==> config.mk <==
export PLATFORM = ihp-sg13g2
export DESIGN_NAME = iq_dac_serializer
export DESIGN_NICKNAME = d
export VERILOG_FILES = /design/src/rtl/iq_dac_pkg.sv /design/src/rtl/iq_dac_serializer_sclk_tick_gen.sv /design/src/rtl/iq_dac_serializer.sv
export SDC_FILE = /design/constraint.sdc
export NUM_CORES = 1
export LEC_CHECK = 0
export BUFFER_PORTS_ARGS = -buffer_cell sg13g2_buf_2
export CAP_MARGIN = 5
export CORE_ASPECT_RATIO = 1.5
export CORE_MARGIN = 25
export CORE_UTILIZATION = 40
export DETAILED_ROUTE_END_ITERATION = 16
export SYNTH_ARGS = -nofsm -noshare
export SYNTH_HDL_FRONTEND = slang
export SYNTH_SLANG_ARGS = --single-unit
==> constraint.sdc <==
create_clock -name clk -period 2 [get_ports clk]
set_input_delay 0.3 -clock clk [delete_from_list [all_inputs] [get_ports clk]]
set_output_delay 0.3 -clock clk [all_outputs]
set_load 0.01 [all_outputs]
==> src/rtl/iq_dac_pkg.sv <==
// Shared types and constants for the I/Q DAC serializer: FSM states, SPI command
// nibbles, frame geometry and the offset-binary conversion mask.
package iq_dac_pkg;

  typedef enum logic [2:0] {
    IDLE,
    SHIFT_A,
    GAP_A,
    SHIFT_B,
    GAP_B,
    LDAC
  } state_t;

  localparam logic [3:0] CMD_A   = 4'b0001;
  localparam logic [3:0] CMD_B   = 4'b0010;
  localparam int         FRAME_W = 16;
  localparam int         GAP_HP  = 2;
  localparam int         LDAC_HP = 2;
  localparam logic [7:0] OB_MASK = 8'h80;

  // DAC word layout: command nibble, data byte, four don't-care zeros.
  function automatic logic [FRAME_W-1:0] make_frame(input logic [3:0] cmd,
                                                    input logic [7:0] data);
    return {cmd, data, 4'b0000};
  endfunction

endpackage

==> src/rtl/iq_dac_serializer_sclk_tick_gen.sv <==
// Divider that emits a one-cycle tick every CLK_DIV cycles; held at zero while
// clear is high so each SHIFT state starts from a known phase.
module sclk_tick_gen #(
  parameter int CLK_DIV = 2
) (
  input  logic clk,
  input  logic reset,
  input  logic clear,
  output logic tick
);

  localparam int            CW   = $clog2(CLK_DIV + 1);
  localparam logic [CW-1:0] LAST = CW'(CLK_DIV - 1);

  logic [CW-1:0] cnt_q, cnt_d;

  assign tick = !clear && (cnt_q == LAST);

  // NOTE: every path assigns cnt_d (default first), so no latch is inferred.
  always_comb begin
    cnt_d = cnt_q + 1'b1;
    if (clear || tick) cnt_d = '0;
  end

  // NOTE: sequential state uses non-blocking assignments only.
  always_ff @(posedge clk or posedge reset) begin
    if (reset) cnt_q <= '0;
    else       cnt_q <= cnt_d;
  end

endmodule

==> src/rtl/iq_dac_serializer.sv <==
// Converts signed I/Q sample pairs to offset binary, buffers one pair, and ships
// them as two 16-bit SPI frames to a dual DAC followed by a shared LDAC pulse.
module iq_dac_serializer
  import iq_dac_pkg::*;
#(
  parameter int CLK_DIV = 2
) (
  input  logic       clk,
  input  logic       reset,
  input  logic       sample_valid,
  input  logic [7:0] sin_in,
  input  logic [7:0] cos_in,
  output logic       sample_ready,
  input  logic       clear_overrun,
  output logic       overrun,
  output logic       busy,
  output logic       dac_sclk,
  output logic       dac_mosi,
  output logic       dac_cs_n,
  output logic       dac_ldac_n
);

  localparam int            HW        = $clog2(((GAP_HP > LDAC_HP) ? GAP_HP : LDAC_HP) * CLK_DIV + 1);
  localparam logic [HW-1:0] GAP_LAST  = HW'(GAP_HP * CLK_DIV - 1);
  localparam logic [HW-1:0] LDAC_LAST = HW'(LDAC_HP * CLK_DIV - 1);
  localparam int            BW        = $clog2(FRAME_W);
  localparam logic [BW-1:0] BIT_LAST  = BW'(FRAME_W - 1);

  state_t             state_q;
  logic               hold_full_q, hold_full_d;
  logic [15:0]        hold_q, hold_d;
  logic               overrun_q, overrun_d;
  logic [FRAME_W-1:0] sh_a_q, sh_b_q;
  logic [BW-1:0]      bit_cnt_q;
  logic [HW-1:0]      hp_cnt_q;
  logic               sclk_q, mosi_q, cs_n_q, ldac_n_q;
  logic               tick, in_shift, load;
  logic [FRAME_W-1:0] frame_a, frame_b;

  assign in_shift = (state_q == SHIFT_A) || (state_q == SHIFT_B);
  assign load     = (state_q == IDLE) && hold_full_q;
  assign frame_a  = make_frame(CMD_A, hold_q[15:8]);
  assign frame_b  = make_frame(CMD_B, hold_q[7:0]);

  sclk_tick_gen #(.CLK_DIV(CLK_DIV)) u_tick (
    .clk  (clk),
    .reset(reset),
    .clear(!in_shift),
    .tick (tick)
  );

  // Accept and load are mutually exclusive: one needs hold empty, the other full.
  always_comb begin
    hold_full_d = hold_full_q;
    hold_d      = hold_q;
    overrun_d   = overrun_q;
    if (load) hold_full_d = 1'b0;
    if (sample_valid && !hold_full_q) begin
      hold_full_d = 1'b1;
      hold_d      = {sin_in ^ OB_MASK, cos_in ^ OB_MASK};
    end
    if (clear_overrun)               overrun_d = 1'b0;
    if (sample_valid && hold_full_q) overrun_d = 1'b1;
  end

  always_ff @(posedge clk or posedge reset) begin
    if (reset) begin
      hold_full_q <= 1'b0;
      hold_q      <= '0;
      overrun_q   <= 1'b0;
    end else begin
      hold_full_q <= hold_full_d;
      hold_q      <= hold_d;
      overrun_q   <= overrun_d;
    end
  end

  always_ff @(posedge clk or posedge reset) begin
    if (reset) begin
      state_q   <= IDLE;
      sh_a_q    <= '0;
      sh_b_q    <= '0;
      bit_cnt_q <= '0;
      hp_cnt_q  <= '0;
      sclk_q    <= 1'b0;
      mosi_q    <= 1'b0;
      cs_n_q    <= 1'b1;
      ldac_n_q  <= 1'b1;
    end else begin
      case (state_q)
        IDLE: if (hold_full_q) begin
          sh_a_q    <= frame_a;
          sh_b_q    <= frame_b;
          mosi_q    <= frame_a[FRAME_W-1];
          cs_n_q    <= 1'b0;
          bit_cnt_q <= '0;
          state_q   <= SHIFT_A;
        end
        SHIFT_A, SHIFT_B: if (tick) begin
          sclk_q <= !sclk_q;
          // Falling tick: present the next bit; the 16th one closes the frame.
          if (sclk_q) begin
            bit_cnt_q <= bit_cnt_q + 1'b1;
            if (state_q == SHIFT_A) begin
              sh_a_q <= {sh_a_q[FRAME_W-2:0], 1'b0};
              mosi_q <= sh_a_q[FRAME_W-2];
            end else begin
              sh_b_q <= {sh_b_q[FRAME_W-2:0], 1'b0};
              mosi_q <= sh_b_q[FRAME_W-2];
            end
            if (bit_cnt_q == BIT_LAST) begin
              cs_n_q   <= 1'b1;
              hp_cnt_q <= '0;
              state_q  <= (state_q == SHIFT_A) ? GAP_A : GAP_B;
            end
          end
        end
        GAP_A: begin
          hp_cnt_q <= hp_cnt_q + 1'b1;
          if (hp_cnt_q == GAP_LAST) begin
            hp_cnt_q  <= '0;
            mosi_q    <= sh_b_q[FRAME_W-1];
            cs_n_q    <= 1'b0;
            bit_cnt_q <= '0;
            state_q   <= SHIFT_B;
          end
        end
        GAP_B: begin
          hp_cnt_q <= hp_cnt_q + 1'b1;
          if (hp_cnt_q == GAP_LAST) begin
            hp_cnt_q <= '0;
            ldac_n_q <= 1'b0;
            state_q  <= LDAC;
          end
        end
        LDAC: begin
          hp_cnt_q <= hp_cnt_q + 1'b1;
          if (hp_cnt_q == LDAC_LAST) begin
            hp_cnt_q <= '0;
            ldac_n_q <= 1'b1;
            state_q  <= IDLE;
          end
        end
        default: state_q <= IDLE;
      endcase
    end
  end

  assign sample_ready = !hold_full_q;
  assign overrun      = overrun_q;
  assign busy         = (state_q != IDLE);
  assign dac_sclk     = sclk_q;
  assign dac_mosi     = mosi_q;
  assign dac_cs_n     = cs_n_q;
  assign dac_ldac_n   = ldac_n_q;

endmodule

* After elaboration in Yosys (flattened, before gate mapping) *
Index checks and enable logic that the tools add are counted.

word-level totals
  register bits after elaboration = 65
  bits of input ports = 20
  logic and storage cells = 109

operators by class
  add/sub/neg operators = 3
  equality and inequality tests = 17
  multiplexer cells = 47
  bitwise logic cells = 2
  reduce and logical (&&, ||, !) cells = 27

operators by type and width
  operator                                                         number
  16-bit 2-to-1 mux                                                4
  15-bit 2-to-1 mux                                                4
  3-bit 2-to-1 mux                                                 12
  16-bit one-hot mux with 2 select lines                           1
  15-bit one-hot mux with 2 select lines                           1
  4-bit 2-to-1 mux                                                 4
  2-bit != test, second input constant                             8
  3-bit one-hot mux with 5 select lines                            1
  5-bit AND reduction                                              3
  1-bit 2-to-1 mux                                                 14
  4-bit one-hot mux with 3 select lines                            1
  2-bit nonzero test                                               5
  3-bit by 2-bit == test with 1-bit output, second input constant  3
  7-bit AND reduction                                              1
  3-bit == test, second input constant                             2
  1-bit one-hot mux with 3 select lines                            2
  3-bit one-hot mux with 2 select lines                            1
  6-bit AND reduction                                              1
  3-bit nonzero test                                               2
  4-bit by 1-bit adder with 4-bit output, second input constant    1
  4-bit == test, second input constant                             1
  1-bit logical AND                                                4
  4-bit AND reduction                                              1
  3-bit by 1-bit adder with 3-bit output, second input constant    1
  other kinds (14)                                                 18

* Depth between registers and ports, before layout *
Gate-level depths: netlist (run 1).

  depth after elaboration = 6
  mapped depth = 6
  gate-level depth less buffers = 4

* Hierarchy *
Synthesis (run 1) repeated with hierarchy kept, for this count alone.

unflattened totals
  cell total of the unflattened synthesis = 245
  area, all modules = 5027.6 um2

by module, submodules not included
  module             times used  cells each  area each (um2)  sequential area each (um2)
  iq_dac_serializer  1           238         4889.7           2694.4
  sclk_tick_gen      1           7           137.9            98.0

* Least setup slack after synthesis (run 1) *
Ideal clock, no wire load.

  path kind = flip-flop to flip-flop
  start = register sclk_q, in the netlist dac_sclk
  end = register sh_a_q[5]
  arrival = 0.946 ns
  slack = 0.932 ns
  cell stages (with the launch flop) = 6
  path buffers = 1
  period minus slack after synthesis = 1.068 ns
  cells stage by stage = dfrbpq_1 -> nand3b_1 -> a21o_1 -> nor2_1 -> buf_8 -> mux2_1

between the ends
  cells in the longest elaborated chain, start to end = 2

ends and longest elaborated chain
  what                           RTL line                  source
  from (decl)                    iq_dac_serializer.sv:36   logic sclk_q, mosi_q, cs_n_q, ldac_n_q;
  from (signal assigned)         iq_dac_serializer.sv:100  sclk_q <= !sclk_q;
  2-bit != test (no line)        -
  5-bit AND reduction (no line)  -
  to (signal assigned)           iq_dac_serializer.sv:92   sh_a_q <= frame_a;
  to (signal assigned)           iq_dac_serializer.sv:105  sh_a_q <= {sh_a_q[FRAME_W-2:0], 1'b0};
  to (decl)                      iq_dac_serializer.sv:33   logic [FRAME_W-1:0] sh_a_q, sh_b_q;

No other way between the ends.
A chain may end at the register's enable or synchronous reset.

* Worst setup path in the final report (run 1) *
  start = register state_q[2]
  end = output port busy

between the ends
  cells in the longest elaborated chain, start to end = 1

ends and longest elaborated chain
  what                    RTL line                  source
  from (decl)             iq_dac_serializer.sv:29   state_t state_q;
  from (signal assigned)  iq_dac_serializer.sv:114  state_q <= (state_q == SHIFT_A) ? GAP_A : GAP_B;
  3-bit nonzero test      iq_dac_serializer.sv:151  assign busy = (state_q != IDLE);
  to (decl)               iq_dac_serializer.sv:16   output logic busy,

No other way between the ends.

==> out/results.tsv, run 1 <==
metric	value	unit
slew_headroom	0.872	
finalSetupViolCount	0	
multi_input_area	1810	um2
start_util	0.409	
diodes	0	
skew	0.00327	ns
post-place-ws	0.566	ns
rows	35	
path_clk_slew	0.03	ns
drv_slew	0	
fmax	0.684	GHz
synth_nets	258	
drt_wl_total	7480	um
synth-seq-cells	57	
ys.flop_type	dfrbpq_1	
grtUsageTotal	0.0440	
p_per_area	470	nW/um2
worstSkewPairLatency	0.33	ns
grt_pass1_vias	1961	
critical_path_class	flip-flop to output port	
min-delay-start	sin_in[7]	
tightest_slew	0.322	ns
antenna_found_initial	0	
portBuffers	26	
syn_area	4830	um2
max_stage_delay	0.28	ns
rsz0062_at_grt	false	
io_pins	27	
num_vias	1803	
cts_setup_buffers	0	
nWellTaps	0	
grt_overflow_total	0	
cts_buffers	17	
synth_comb_area_leader	multiplexers	
core_area	11800	um2
fin_setup_tns	0	ns
hpwl	5680	um
drt_iter0_drc	89	
cts_tree	done	
crit_start	state_q[2]	
dieArea	25800	um2
die_w	140	um
critPathMaxFanout	7	
synth_seq_area_share	0.578	
rr_startpoint	state_q[0]	
final.min_clock_period	1.46	ns
cts_root_buffer	buf_4	
yosys-mux-area-fraction	0.180	
status	complete, but fails checks	
violations	fanout limit	
power_leakage	422	nW
routed_via_density	6.07	
fin_cells	297	
drv_fanout	1	
min_period_over_period	0.731	
clock-sinks	57	
synthSimpleGateAreaFrac	0.105	
crit_path_top_delay_cell	nor3_1	
cp_cell_sequence	buf_1, nor3_1, inv_1, buf_2	
synth_cell_types	27	
drt.antenna.violating_nets	0	
n_fill_cell	688	
gp_congestion	0.475	
vdd.ir_drop.worst	3.23	mV
fin_ws	0.538	ns
clockBufferDepth	2	
drive_gt1_frac	0.148	
hold_viol	0	
area_delta_synth_final	14.5	%
dp.cells	273	
max_cap_violations	0	
seqCellArea	2790	um2
synth-xor-area-share	0.0120	
holdCritPathClass	input port to flip-flop	
drc	0	
grt_first_pass_wirelength	12300	um
netlist_instances	238	
die_y	185	um
nNetsFinal	312	
synth-compound-area-share	0.0781	
yosysWarningCount	1	
syn_avg_cell_area	20.3	um2
hold_buffers	0	
first_pass_iters	4	
wl_per_cell	25.2	um
startpoint_type	flip-flop	
h-tree-depth	4	
cts.repair.resized	0	
crit_required	1.70	ns
grt_max_degree	17	
crit_arrival	1.16	ns
critPathCaptureType	output port	
==> power by group <==
group	internal, mW	switching (mW)
Combinational	0.0371	0.0257
Clock	0.612	0.331
Sequential	1.58	0.0157
==> final timing paths <==
check                      cells after the start              end  slack, ns
setup / recovery                               4             busy       0.54
hold / removal                                 2       hold_q[15]        0.1
setup reg to reg                               5        sh_b_q[6]       0.57
hold reg to reg                                2      hp_cnt_q[2]       0.28
max in group asynchronous                      4      hp_cnt_q[1]       1.20
min in group asynchronous                      2  u_tick.cnt_q[1]       0.26
==> cell type report <==
cell class              count  area share
clock buffers              17      0.0708
repair buffers             47      0.0702
inverters                  20      0.0197
multi-input cells         149       0.328
flip-flops and latches     57       0.505
clock inverters             7     0.00689
==> routing by layer <==
metal / vias to the layer above / track usage / routed length (um)
Metal4: 0 / 0.00200 / 180
Metal3: 38 / 0.0606 / 2860
Metal1: 976 / - / -
Metal5: - / 0 / 0
Metal2: 789 / 0.121 / 4440
==> logic make-up after synthesis <==
logic type | Yosys count
muxes | 48
AOI/OAI and AO/OA | 38
buffers and inverters | 32
DFF | 57
and+or+nand+nor | 59
xor gates and xnor gates | 4
==> synthesized netlist by cell type (all sizes together) (3+ instances only) <==
cell type / count / area, um2
nand2: 9 / 65.3
a22oi: 5 / 54.2
inv: 20 / 109
o21ai: 14 / 127
buf: 12 / 118
a21oi: 15 / 142
mux2: 48 / 871
dfrbpq: 57 / 2790
nand3b: 3 / 38.1
nand2b: 6 / 54.4
nor3: 4 / 36.3
and2: 5 / 45.4
xnor2: 4 / 58.1
nand3: 3 / 27.2
nor2: 20 / 145
==> flip-flops by register name, summed over array words and instances (netlist names), 2 cells and up <==
signal        count
state_q           3
hp_cnt_q          3
u_tick.cnt_q      2
bit_cnt_q         4
hold_q           16
sh_b_q           12
sh_a_q           11
==> placed cells by master, fill, tap and decap left out, types with 2 or more instances in the layout <==
| cell | n |
|---|---|
| a21o_1 | 2 |
| a21oi_1 | 14 |
| a221oi_1 | 2 |
| a22oi_1 | 5 |
| and2_1 | 5 |
| buf_1 | 21 |
| buf_2 | 26 |
| buf_8 | 16 |
| dfrbpq_1 | 57 |
| inv_1 | 27 |
| mux2_1 | 48 |
| nand2_1 | 9 |
| nand2b_1 | 6 |
| nand3_1 | 3 |
| nand3b_1 | 3 |
| nand4_1 | 2 |
| nor2_1 | 20 |
| nor2b_1 | 2 |
| nor3_1 | 4 |
| o21ai_1 | 14 |
| or2_1 | 2 |
| xnor2_1 | 4 |
==> critical path: cells and delay by family (launching register included) <==
kind          cells  cell delay (ns)
buf+inv           3             0.32
simple gates      1             0.28
flops             1             0.23
==> metrics by stage <==
step                      power (mW)  hold WS (ns)   util  area [um2]
after floorplan                 1.64         0.254      -        4830
after global placement          1.67         0.267  0.432        5100
after detailed placement        1.67         0.270  0.432        5100
after CTS                       2.62        0.0868  0.468        5530
after global routing            2.68        0.0721  0.468        5530
final                           2.60        0.0969  0.468        5530
(Power assumes the default switching activity.)
==> inputs of run 2 (changes only) <==
- clock period: 2 -> 1.3 ns (I/O delays scaled with it)
==> out/results.tsv, run 2 (synthesis results as in run 1) <==
metric	value	unit	change
status	complete, but fails checks		
violations	fanout limit		
rows	35		unchanged
clockBufferDepth	2		unchanged
antenna_found_initial	0		unchanged
drt_wl_total	7730	um	+3.4%
p_seq_frac	0.612		about the same
post-place-ws	0.147	ns	-0.419 ns
grt_overflow_total	0		unchanged
cts_tree	done		
switching_share	0.144		about the same
critPathMaxFanout	8		+1
final.min_clock_period	1.22	ns	
io_pins	27		unchanged
rsz0062_at_grt	false		
hold_depth	2		unchanged
cp_cell_sequence	buf_2, nor3_2, buf_2, inv_1, buf_2		
timing.rr.end	sh_a_q[9]		
fin_ws	0.0800	ns	-0.458 ns
die_w	140	um	unchanged
path_clk_slew	0.03	ns	about the same
gp_congestion	0.467		-1.7%
fmax	0.820	GHz	
skew	0.00529	ns	+0.00202 ns
finalSetupViolCount	0		unchanged
max_cap_violations	0		unchanged
first_pass_iters	4		unchanged
drt_iter0_drc	106		+19%
dieArea	25800	um2	unchanged
clock-sinks	57		unchanged
startpoint_type	flip-flop		
area_delta_synth_final	18.1	%	
p_per_area	702	nW/um2	+49%
portBuffers	26		unchanged
p_int	3.43	mW	+54%
critPathCaptureType	output port		
drt.antenna.violating_nets	0		unchanged
r2r_setup_slack	0.14	ns	-0.43 ns
num_vias	1841		+2.1%
drive_gt1_frac	0.163		+0.0148
routed_via_density	5.88		-3.1%
min_to	hold_q[0]		
reg2reg_depth	5		unchanged
wl_per_cell	24.7	um	-1.9%
nNetsFinal	328		+5.1%
crit_required	1.11	ns	-0.59 ns
hold_viol	0		unchanged
die_y	185	um	unchanged
drc	0		unchanged
max_stage_delay	0.22	ns	-0.06 ns
min_period_over_period	0.938		
slew_headroom	0.888		+0.0169
start_util	0.409		unchanged
cts_buffers	17		unchanged
drv_slew	0		unchanged
tightest_slew	0.280	ns	-0.0423 ns
grt_pass1_vias	1839		-6.2%
p_sw	0.575	mW	+54%
power_leakage	417	nW	-1.2%
fin_setup_tns	0	ns	unchanged
nWellTaps	0		unchanged
grt_max_degree	17		unchanged
cpMostUsedCell	buf_2		
grt_first_pass_wirelength	12000	um	-2.4%
drv_fanout	1		unchanged
critical_path_class	flip-flop to output port		
layout_common_cells	dfrbpq_1, mux2_1, buf_1		
worstSkewPairLatency	0.33	ns	about the same
vdd.ir_drop.worst	8.81	mV	+170%
crit_arrival	1.03	ns	-0.13 ns
diodes	0		unchanged
hpwl	5840	um	+2.9%
crit_path_top_delay_cell	dfrbpq_2		
p_clk_frac	0.362		about the same
h-tree-depth	4		unchanged
regMostFlops	hold_q		
holdCritPathClass	input port to flip-flop		
grtUsageTotal	0.0444		+0.000471
p_comb_frac	0.026		+0.002
largest_reg_flops	16		unchanged
min-delay-start	cos_in[0]		
rr_startpoint	dac_sclk		
core_area	11800	um2	unchanged
final_common_cell	dfrbpq_1		
cts_setup_buffers	0		unchanged
cts_root_buffer	buf_4		
reg.largest.list	hold_q (16), sh_b_q (12), sh_a_q (11)		
## run 2: worst max path at each step
stage / startpoint / endpoint / slack, ns / cells after the start
2_1_floorplan: dac_sclk / sh_a_q[5] / 0.23 / 5
3_3_place_gp: dac_sclk / sh_a_q[7] / 0.17 / 5
3_5_place_dp: dac_sclk / sh_a_q[8] / 0.15 / 5
4_1_cts: state_q[0] / busy / 0.04 / 5
5_1_grt: state_q[0] / busy / 0.004 / 5
6_report: state_q[0] / busy / 0.08 / 5
## run 2: metrics by stage
| step | util | area (um2) | power, mW | hold WS [ns] | cells |
|---|---|---|---|---|---|
| after floorplan | - | 4830 | 2.52 | 0.254 | 238 |
| after global placement | 0.443 | 5230 | 2.57 | 0.267 | 287 |
| after detailed placement | 0.443 | 5230 | 2.57 | 0.270 | 287 |
| after CTS | 0.482 | 5700 | 4.04 | 0.0374 | 313 |
| after global routing | 0.483 | 5700 | 4.13 | 0.0195 | 313 |
| final | 0.483 | 5700 | 4.00 | 0.0518 | 313 |
## run 2: repair_timing
| item | in CTS | in global routing |
|---|---|---|
| resized for setup | 2 | 1 |
| pin swaps | 0 | 0 |
| hold endpoints to repair | 2 | 0 |
| hold buffers | 2 | 0 |
| setup endpoints to repair | 1 | 1 |
## run 2: power groups by stage
stage | sequential, mW | clock [mW] | combinational (mW)
3_5_place_dp | 2.47 | 0 | 0.103
6_report | 2.45 | 1.45 | 0.105
2_1_floorplan | 2.46 | 0 | 0.0610
4_1_cts | 2.45 | 1.48 | 0.107
3_3_place_gp | 2.47 | 0 | 0.100
5_1_grt | 2.45 | 1.56 | 0.116
## run 2: layout make-up
class,count,area (um2)
flip-flops and latches,57,2790
clock buffers,17,392
multi-input cells,149,1820
fillers,672,6110
repair buffers,63,550
inverters,20,111
clock inverters,7,38.1
## run 2: layer usage
metal / wire [um] / up-vias / track usage / part of all wire
Metal1: - / 1009 / - / -
Metal2: 4620 / 798 / 0.128 / 0.60
Metal3: 2900 / 34 / 0.0587 / 0.37
Metal4: 212 / 0 / 0 / 0.027
Metal5: 0 / - / 0 / 0
## run 2: critical path: cells and delay by family, from the launching register on
kind / cells / cell delay [ns]
AND/OR/NAND/NOR: 1 / 0.11
buffers and inverters: 4 / 0.37
flip-flops: 1 / 0.22
